--- config.mk ---
export PLATFORM = ihp-sg13g2
export DESIGN_NAME = alu_mc_flat
export DESIGN_NICKNAME = d
export VERILOG_FILES = /design/src/rtl/alu_mc_pkg.sv /design/src/rtl/alu_mc_if.sv /design/src/rtl/alu_mc_shift.sv /design/src/rtl/alu_mc.sv /design/src/flat_wrapper.sv
export SDC_FILE = /design/constraint.sdc
export NUM_CORES = 1
export LEC_CHECK = 0
export ABC_AREA = 1
export BUFFER_PORTS_ARGS = -buffer_cell sg13g2_buf_2
export CAP_MARGIN = 20
export CORE_ASPECT_RATIO = 0.75
export CORE_MARGIN = 25
export CORE_UTILIZATION = 56
export DETAILED_ROUTE_END_ITERATION = 16
export PLACE_DENSITY = 0.78
export SLEW_MARGIN = 20
export SYNTH_ARGS = -nofsm -noshare
export SYNTH_HDL_FRONTEND = slang
export SYNTH_HIERARCHICAL = 1
export SYNTH_SLANG_ARGS = --single-unit
--- constraint.sdc ---
create_clock -name clk_in -period 2.28 [get_ports clk_in]
set_input_delay 0.456 -clock clk_in [delete_from_list [all_inputs] [get_ports clk_in]]
set_output_delay 0.456 -clock clk_in [all_outputs]
set_load 0.1 [all_outputs]
--- src/rtl/alu_mc_pkg.sv ---
// Shared encodings for the multi-cycle ALU: unit selects, FSM states, flag bit positions.
// Latency: n/a (types and constants only).
// Backpressure: n/a.
package alu_mc_pkg;

    typedef enum logic [2:0] {
        UNIT_ADD      = 3'b000,
        UNIT_MUL      = 3'b001,
        UNIT_SHIFT    = 3'b010,
        UNIT_PASS_SRC = 3'b011,
        UNIT_OR       = 3'b100,
        UNIT_XOR      = 3'b101,
        UNIT_AND      = 3'b110,
        UNIT_PASS_ACC = 3'b111
    } unit_e;

    typedef enum logic [1:0] {
        ST_IDLE,
        ST_BUSY,
        ST_DONE
    } state_e;

    // flags_out is packed as {N,V,C,Z}
    localparam int FLAG_Z = 0;
    localparam int FLAG_C = 1;
    localparam int FLAG_V = 2;
    localparam int FLAG_N = 3;

endpackage

--- src/rtl/alu_mc_if.sv ---
// Request/result bundle between a requester and alu_mc.
// Latency: n/a (wiring only).
// Backpressure: valid_in/ready_out on the request side, valid_out/ready_in on the result side.
interface alu_mc_if #(
    parameter int WIDTH = 8
) ();

    logic                 valid_in;
    logic                 ready_out;
    alu_mc_pkg::unit_e    unit_sel_in;
    logic                 op_sel_in;
    logic                 seg_sel_in;
    logic [WIDTH-1:0]     acc_in;
    logic [WIDTH-1:0]     src_in;
    logic [WIDTH-1:0]     res_out;
    logic [3:0]           flags_out;
    logic                 valid_out;
    logic                 ready_in;

    modport master (
        output valid_in, unit_sel_in, op_sel_in, seg_sel_in, acc_in, src_in, ready_in,
        input  ready_out, res_out, flags_out, valid_out
    );

    modport slave (
        input  valid_in, unit_sel_in, op_sel_in, seg_sel_in, acc_in, src_in, ready_in,
        output ready_out, res_out, flags_out, valid_out
    );

endinterface

--- src/rtl/alu_mc_shift.sv ---
// Log-stage barrel shifter: left/right shift with zero fill, or rotate when rotate=1.
// Latency: combinational.
// Backpressure: none.
module alu_mc_shift #(
    parameter int WIDTH = 8,
    localparam int SHW  = $clog2(WIDTH)
) (
    input  logic [WIDTH-1:0] data,
    input  logic [SHW-1:0]   amt,
    input  logic             right,
    input  logic             rotate,
    output logic [WIDTH-1:0] result
);

    // stage[s] holds the value after amount bits [s-1:0] have been applied
    logic [WIDTH-1:0] stage [0:SHW];

    assign stage[0] = data;

    for (genvar s = 0; s < SHW; s++) begin : g_stage
        localparam int K = 1 << s;
        logic [WIDTH-1:0] shl, shr, rol, ror;

        assign shl = stage[s] << K;
        assign shr = stage[s] >> K;
        assign rol = shl | (stage[s] >> (WIDTH - K));
        assign ror = shr | (stage[s] << (WIDTH - K));

        assign stage[s+1] = !amt[s] ? stage[s] :
                            right   ? (rotate ? ror : shr) :
                                      (rotate ? rol : shl);
    end

    assign result = stage[SHW];

endmodule

--- src/rtl/alu_mc.sv ---
// Multi-cycle ALU: add/sub, logic, barrel shift (rotate when ALU_MC_ROTATE_EN is defined), shift-add multiply.
// Latency: 1 cycle for non-mul units, WIDTH+1 cycles for mul.
// Backpressure: accepts only in IDLE; result held in DONE until ready_in, then one idle cycle before the next accept.
module alu_mc
    import alu_mc_pkg::*;
#(
    parameter int WIDTH = 8
) (
    input  logic   clk_in,
    input  logic   rst_in,
    alu_mc_if.slave bus
);

    localparam int SHW = $clog2(WIDTH);
    localparam logic [SHW-1:0] CNT_LAST = SHW'(WIDTH - 1);

    state_e state, state_nxt;
    logic   accept;

    logic [WIDTH-1:0] res_q;
    logic [3:0]       flags_q;

    // multiplier working registers
    logic [2*WIDTH-1:0] mcand, prod;
    logic [WIDTH-1:0]   mplier;
    logic [SHW-1:0]     cnt;
    logic               mul_neg, mul_hi;

    logic [2*WIDTH-1:0] prod_nxt, prod_fin;
    logic [WIDTH-1:0]   mul_res, acc_mag, src_mag;

    logic [WIDTH-1:0] addsub_b, shift_res, alu_res;
    logic [WIDTH:0]   addsub_sum;
    logic             alu_c, alu_v, shift_rot;
    logic [3:0]       alu_flags, mul_flags;

    assign accept        = (state == ST_IDLE) && bus.valid_in;
    assign bus.res_out   = res_q;
    assign bus.flags_out = flags_q;

`ifdef ALU_MC_ROTATE_EN
    assign shift_rot = bus.seg_sel_in;
`else
    assign shift_rot = 1'b0;
`endif

    alu_mc_shift #(.WIDTH(WIDTH)) u_shift (
        .data   (bus.acc_in),
        .amt    (bus.src_in[SHW-1:0]),
        .right  (bus.op_sel_in),
        .rotate (shift_rot),
        .result (shift_res)
    );

    // single-cycle units and their flags, evaluated directly on the request inputs
    always_comb begin
        addsub_b   = bus.op_sel_in ? ~bus.src_in : bus.src_in;
        addsub_sum = {1'b0, bus.acc_in} + {1'b0, addsub_b} + {{WIDTH{1'b0}}, bus.op_sel_in};
        alu_res    = '0;
        alu_c      = 1'b0;
        alu_v      = 1'b0;
        case (bus.unit_sel_in)
            UNIT_ADD: begin
                alu_res = addsub_sum[WIDTH-1:0];
                alu_c   = addsub_sum[WIDTH];
                alu_v   = (bus.acc_in[WIDTH-1] == addsub_b[WIDTH-1]) &&
                          (addsub_sum[WIDTH-1] != bus.acc_in[WIDTH-1]);
            end
            UNIT_SHIFT:    alu_res = shift_res;
            UNIT_PASS_SRC: alu_res = bus.src_in;
            UNIT_OR:       alu_res = bus.acc_in | bus.src_in;
            UNIT_XOR:      alu_res = bus.acc_in ^ bus.src_in;
            UNIT_AND:      alu_res = bus.acc_in & bus.src_in;
            UNIT_PASS_ACC: alu_res = bus.acc_in;
            default:       alu_res = '0;
        endcase
        alu_flags         = '0;
        alu_flags[FLAG_Z] = (alu_res == '0);
        alu_flags[FLAG_N] = alu_res[WIDTH-1];
        alu_flags[FLAG_C] = alu_c;
        alu_flags[FLAG_V] = alu_v;
    end

    // operand magnitudes for signed multiply, and the product as it will stand after this cycle's step
    always_comb begin
        acc_mag  = (bus.op_sel_in && bus.acc_in[WIDTH-1]) ? (~bus.acc_in + 1'b1) : bus.acc_in;
        src_mag  = (bus.op_sel_in && bus.src_in[WIDTH-1]) ? (~bus.src_in + 1'b1) : bus.src_in;
        prod_nxt = prod + (mplier[0] ? mcand : '0);
        prod_fin = mul_neg ? (~prod_nxt + 1'b1) : prod_nxt;
        mul_res  = mul_hi ? prod_fin[2*WIDTH-1:WIDTH] : prod_fin[WIDTH-1:0];
        mul_flags         = '0;
        mul_flags[FLAG_Z] = (mul_res == '0);
        mul_flags[FLAG_N] = mul_res[WIDTH-1];
    end

    // state register
    always_ff @(posedge clk_in or posedge rst_in) begin
        if (rst_in) state <= ST_IDLE;
        else        state <= state_nxt;
    end

    // next state and handshake outputs; the last multiply step also moves to DONE
    always_comb begin
        state_nxt     = state;
        bus.ready_out = 1'b0;
        bus.valid_out = 1'b0;
        case (state)
            ST_IDLE: begin
                bus.ready_out = 1'b1;
                if (bus.valid_in)
                    state_nxt = (bus.unit_sel_in == UNIT_MUL) ? ST_BUSY : ST_DONE;
            end
            ST_BUSY: if (cnt == CNT_LAST) state_nxt = ST_DONE;
            ST_DONE: begin
                bus.valid_out = 1'b1;
                if (bus.ready_in) state_nxt = ST_IDLE;
            end
            default: state_nxt = ST_IDLE;
        endcase
    end

    // result capture and shift-add multiplier stepping
    always_ff @(posedge clk_in or posedge rst_in) begin
        if (rst_in) begin
            res_q   <= '0;
            flags_q <= '0;
            mcand   <= '0;
            prod    <= '0;
            mplier  <= '0;
            cnt     <= '0;
            mul_neg <= 1'b0;
            mul_hi  <= 1'b0;
        end else begin
            if (accept) begin
                if (bus.unit_sel_in == UNIT_MUL) begin
                    mcand   <= {{WIDTH{1'b0}}, acc_mag};
                    mplier  <= src_mag;
                    prod    <= '0;
                    cnt     <= '0;
                    mul_neg <= bus.op_sel_in && (bus.acc_in[WIDTH-1] ^ bus.src_in[WIDTH-1]);
                    mul_hi  <= bus.seg_sel_in;
                end else begin
                    res_q   <= alu_res;
                    flags_q <= alu_flags;
                end
            end else if (state == ST_BUSY) begin
                prod   <= prod_nxt;
                mcand  <= mcand << 1;
                mplier <= mplier >> 1;
                cnt    <= cnt + 1'b1;
                if (cnt == CNT_LAST) begin
                    res_q   <= mul_res;
                    flags_q <= mul_flags;
                end
            end
        end
    end

endmodule
--- src/flat_wrapper.sv ---
// flat-port wrapper written by rule: the top's interface ports become plain ports
module alu_mc_flat import alu_mc_pkg::*;
#(
    parameter int WIDTH = 8
)
  (clk_in, rst_in, bus_valid_in, bus_unit_sel_in, bus_op_sel_in, bus_seg_sel_in, bus_acc_in, bus_src_in, bus_ready_in, bus_ready_out, bus_res_out, bus_flags_out, bus_valid_out);
  alu_mc_if #(.WIDTH(WIDTH)) bus_i ();
  input  logic clk_in;
  input  logic rst_in;
  input wire logic [$bits(bus_i.valid_in)-1:0] bus_valid_in;
  input wire logic [$bits(bus_i.unit_sel_in)-1:0] bus_unit_sel_in;
  input wire logic [$bits(bus_i.op_sel_in)-1:0] bus_op_sel_in;
  input wire logic [$bits(bus_i.seg_sel_in)-1:0] bus_seg_sel_in;
  input wire logic [$bits(bus_i.acc_in)-1:0] bus_acc_in;
  input wire logic [$bits(bus_i.src_in)-1:0] bus_src_in;
  input wire logic [$bits(bus_i.ready_in)-1:0] bus_ready_in;
  output wire logic [$bits(bus_i.ready_out)-1:0] bus_ready_out;
  output wire logic [$bits(bus_i.res_out)-1:0] bus_res_out;
  output wire logic [$bits(bus_i.flags_out)-1:0] bus_flags_out;
  output wire logic [$bits(bus_i.valid_out)-1:0] bus_valid_out;
  assign bus_i.valid_in = bus_valid_in;
  assign bus_i.unit_sel_in = bus_unit_sel_in;
  assign bus_i.op_sel_in = bus_op_sel_in;
  assign bus_i.seg_sel_in = bus_seg_sel_in;
  assign bus_i.acc_in = bus_acc_in;
  assign bus_i.src_in = bus_src_in;
  assign bus_i.ready_in = bus_ready_in;
  assign bus_ready_out = bus_i.ready_out;
  assign bus_res_out = bus_i.res_out;
  assign bus_flags_out = bus_i.flags_out;
  assign bus_valid_out = bus_i.valid_out;
  alu_mc #(.WIDTH(WIDTH)) u_core (.clk_in(clk_in), .rst_in(rst_in), .bus(bus_i));
endmodule
==> run_results.csv <==
group,metric,value,unit
outcome,status,"complete, but fails checks",
outcome,violations,"fanout limit, setup timing",
cts,clk_path_buf_depth,2,
timing,maxSlewViolCount,0,
global_routing,grtUsageTotal,9.58,%
finish,post-route-util,71.6,%
timing,max_slew_margin,76.8,%
timing,hold_violations,0,
timing,fin_setup_tns,-0.824,ns
synth,syn_avg_cell_area,11.8,sq um
global_routing,overflow,0,
finish,fill_cells,742,
critical_path,critPathArrivalTime,2.66,ns
critical_path,startpoint_type,"flop",
synth,synth_area,0.00913,sq mm
timing,period_needed,2.49,ns
cts,clk_latency,0.30,ns
synth,synth_cell_type_count,31,
route,routed_wl,22.7,mm
route,ant_nets,0,
timing,period_share,109,%
route,num_vias,5928,
floorplan,core_area,0.0155,sq mm
job,maxCapViolations,0,
timing,fmax,0.402,GHz
placement,portBuffers,38,
synth,synth_seq_area_share,31.1,%
timing,drv_fanout,1,
synth,synth_cells,775,
finish,drive_gt1_share,12.3,%
cts,cts_root_buf,"buf_8",
cts,clkSinkCount,58,
floorplan,rows,28,
global_routing,grt_pass1_vias,5773,
pwr,p_per_area,575,mW/mm^2
floorplan,die_area,0.0317,sq mm
timing,skew,0.00792,ns
pwr,power_leakage,0.353,uW
critical_path,worstSetupEndpointType,"flop",
finish,antenna_cells,0,
cts,cts_made_buffers,17,
timing,worstMarginPinSlew,0.581,ns
timing,rsz0062_at_grt,"yes",
synth,ys.flop_type,"dfrbpq_1",
route,wire_per_inst,23.7,um
synth,yosys_warnings,5,
timing,finalSetupViolCount,7,
placement,placed_cell_area,0.00999,sq mm
finish,nNetsFinal,979,
placement,gp_congestion,0.520,
critical_path,slowest_delay,0.20,ns
timing,setup_ws,-0.210,ns
hold_path,hp-class,"flop to flop",
route,drtPass1Iterations,5,
cts,cts_tree,"built",
cts,htreeDepth,4,
global_routing,grt_max_degree,17,
route,drtIter0Drc,567,
cts,clkTransAtPathRegs,0.03,ns
floorplan,start_util,58.8,%
floorplan,fp.dieH,161,um
cts,holdBufCountCts,0,
finish,fin_area,0.0111,sq mm
route,drc_errors,0,
placement,pre_cts_ws,-0.129,ns
global_routing,antenna_found_initial,0,
critical_path,crit_fanout,5,
pwr,peakVddDrop,14.7,mV
critical_path,crit_path_top_delay_cell,"dfrbpq_2",
critical_path,critPathKind,"flop to flop",
global_routing,grt_pass1_wl,36.0,mm
finish,areaGrowthSynthToFinish,21.9,%
floorplan,tap_cells,0,
critical_path,crit_required,2.45,ns
synth,ys_seq_elements,58,
route,viasPerCell,6.19,
floorplan,die_w,197,um
floorplan,pin_count,39,
placement,place_hpwl,17.4,mm
-- cell usage in the layout, fill, tap and decap left out, types with 3 or more instances in the layout --
cell,Yosys,routed
a21o_1,10,10
nand2_1,159,150
xor2_1,13,13
buf_2,4,45
a22oi_1,25,25
nand3b_1,6,6
nor2_2,6,8
tielo,1,4
nor2b_1,14,13
nor3_1,19,18
inv_1,94,100
dfrbpq_2,0,3
nand3_1,82,82
xnor2_1,26,26
nand2_2,19,28
buf_1,22,142
nand2b_1,27,27
nor4_1,3,3
buf_16,2,16
nand4_1,5,5
o21ai_1,88,88
a21oi_1,30,26
a21oi_2,6,10
dfrbpq_1,58,55
nor2_1,47,45
-- critical path: cells and delay by family, from the launching register on --
family                    cells  cell delay, ns
AOI/OAI and AO/OA             5            0.45
DFF                           1            0.20
and+or+nand+nor              17            1.32
xor gates and xnor gates      1            0.14
buffers and inverters         3            0.26
-- timing repair --
item | in CTS | in global routing
pin swaps | 9 | 16
setup buffers | 27 | 14
resized for setup | 7 | 16
endpoints found under the setup margin | 4 | 8
cloned | 0 | 0
endpoints found under the hold margin | 0 | 0
-- routing by layer --
metal / vias to the layer above / wire [um] / GRT usage [%]
Metal1: 2941 / - / -
Metal2: 2679 / 10500 / 22.0
Metal3: 297 / 10900 / 16.7
Metal4: 11 / 1370 / 0.0972
Metal5: - / 22 / 0
-- stage by stage --
| step | std cells | power (uW) | hold WS [ns] |
|---|---|---|---|
| 6_report | 958 | 6400 | 0.292 |
| 5_1_grt | 958 | 6760 | 0.306 |
| 4_1_cts | 950 | 6240 | 0.291 |
| 3_5_place_dp | 900 | 4620 | 0.283 |
| 3_3_place_gp | 900 | 4530 | 0.278 |
| 2_1_floorplan | 778 | 3900 | 0.268 |
-- cells by family after synthesis --
group / count (synthesis) / synth area share [%]
simple gates: 389 / 35.6
flops: 58 / 31.1
xor+xnor: 39 / 6.20
compound gates: 161 / 17.4
buf+inv: 127 / 9.70
other cells: 1 / 0.0795
-- synth_stat cells, drive strengths merged (3+ instances only) --
master	number	share of area [%]
nand2b	27	2.7
buf	31	3.8
dfrbpq	58	31
o21ai	88	8.7
a21o	10	1.4
nand3	82	8.1
nor4	3	0.36
a21oi	36	3.9
a22oi	25	3.0
nor2	53	4.5
nand3b	6	0.83
inv	96	5.9
nand4	5	0.60
nor3	20	2.1
nor2b	15	1.5
xnor2	26	4.1
nand2	178	15
xor2	13	2.1
-- flip-flops by register name, summed over array words and instances, names as in the netlist --
signal,cells
u_core/bus.flags_out,3
u_core/state,2
u_core/mul_hi,1
u_core/prod,16
u_core/cnt,3
u_core/mul_neg,1
u_core/mplier,8
u_core/bus.res_out,8
u_core/mcand,16
-- final timing paths --
check                           slack (ns)        startpoint  cells after the start                 endpoint
worst max-delay path                 -0.21  u_core/mplier[0]                     26  u_core/bus.flags_out[0]
worst min-delay path                  0.29   u_core/mcand[8]                      2          u_core/mcand[8]
worst max register to register       -0.21  u_core/mplier[0]                     26  u_core/bus.flags_out[0]
worst min register to register        0.29   u_core/mcand[8]                      2          u_core/mcand[8]
max in group asynchronous             1.22            rst_in                      4         u_core/mcand[10]
min in group asynchronous             0.52            rst_in                      2            u_core/cnt[1]
-- final cells by class --
class	count	area (sq um)	share of cell area, %
clock buffer	17	749	6.73
sequential	58	2850	25.6
timing repair buffer	188	1460	13.1
multi-input combinational	589	5470	49.2
clock inverter	6	32.7	0.293
tie	4	29.0	0.261
inverter	96	537	4.83
-- report_power, final --
part           switching (uW)  total (uW)  internal, uW
registers                 187        2170          1980
clock network             395        1450          1060
logic                    1810        2790           980
Note: power is estimated with default switching activity, not from simulation.
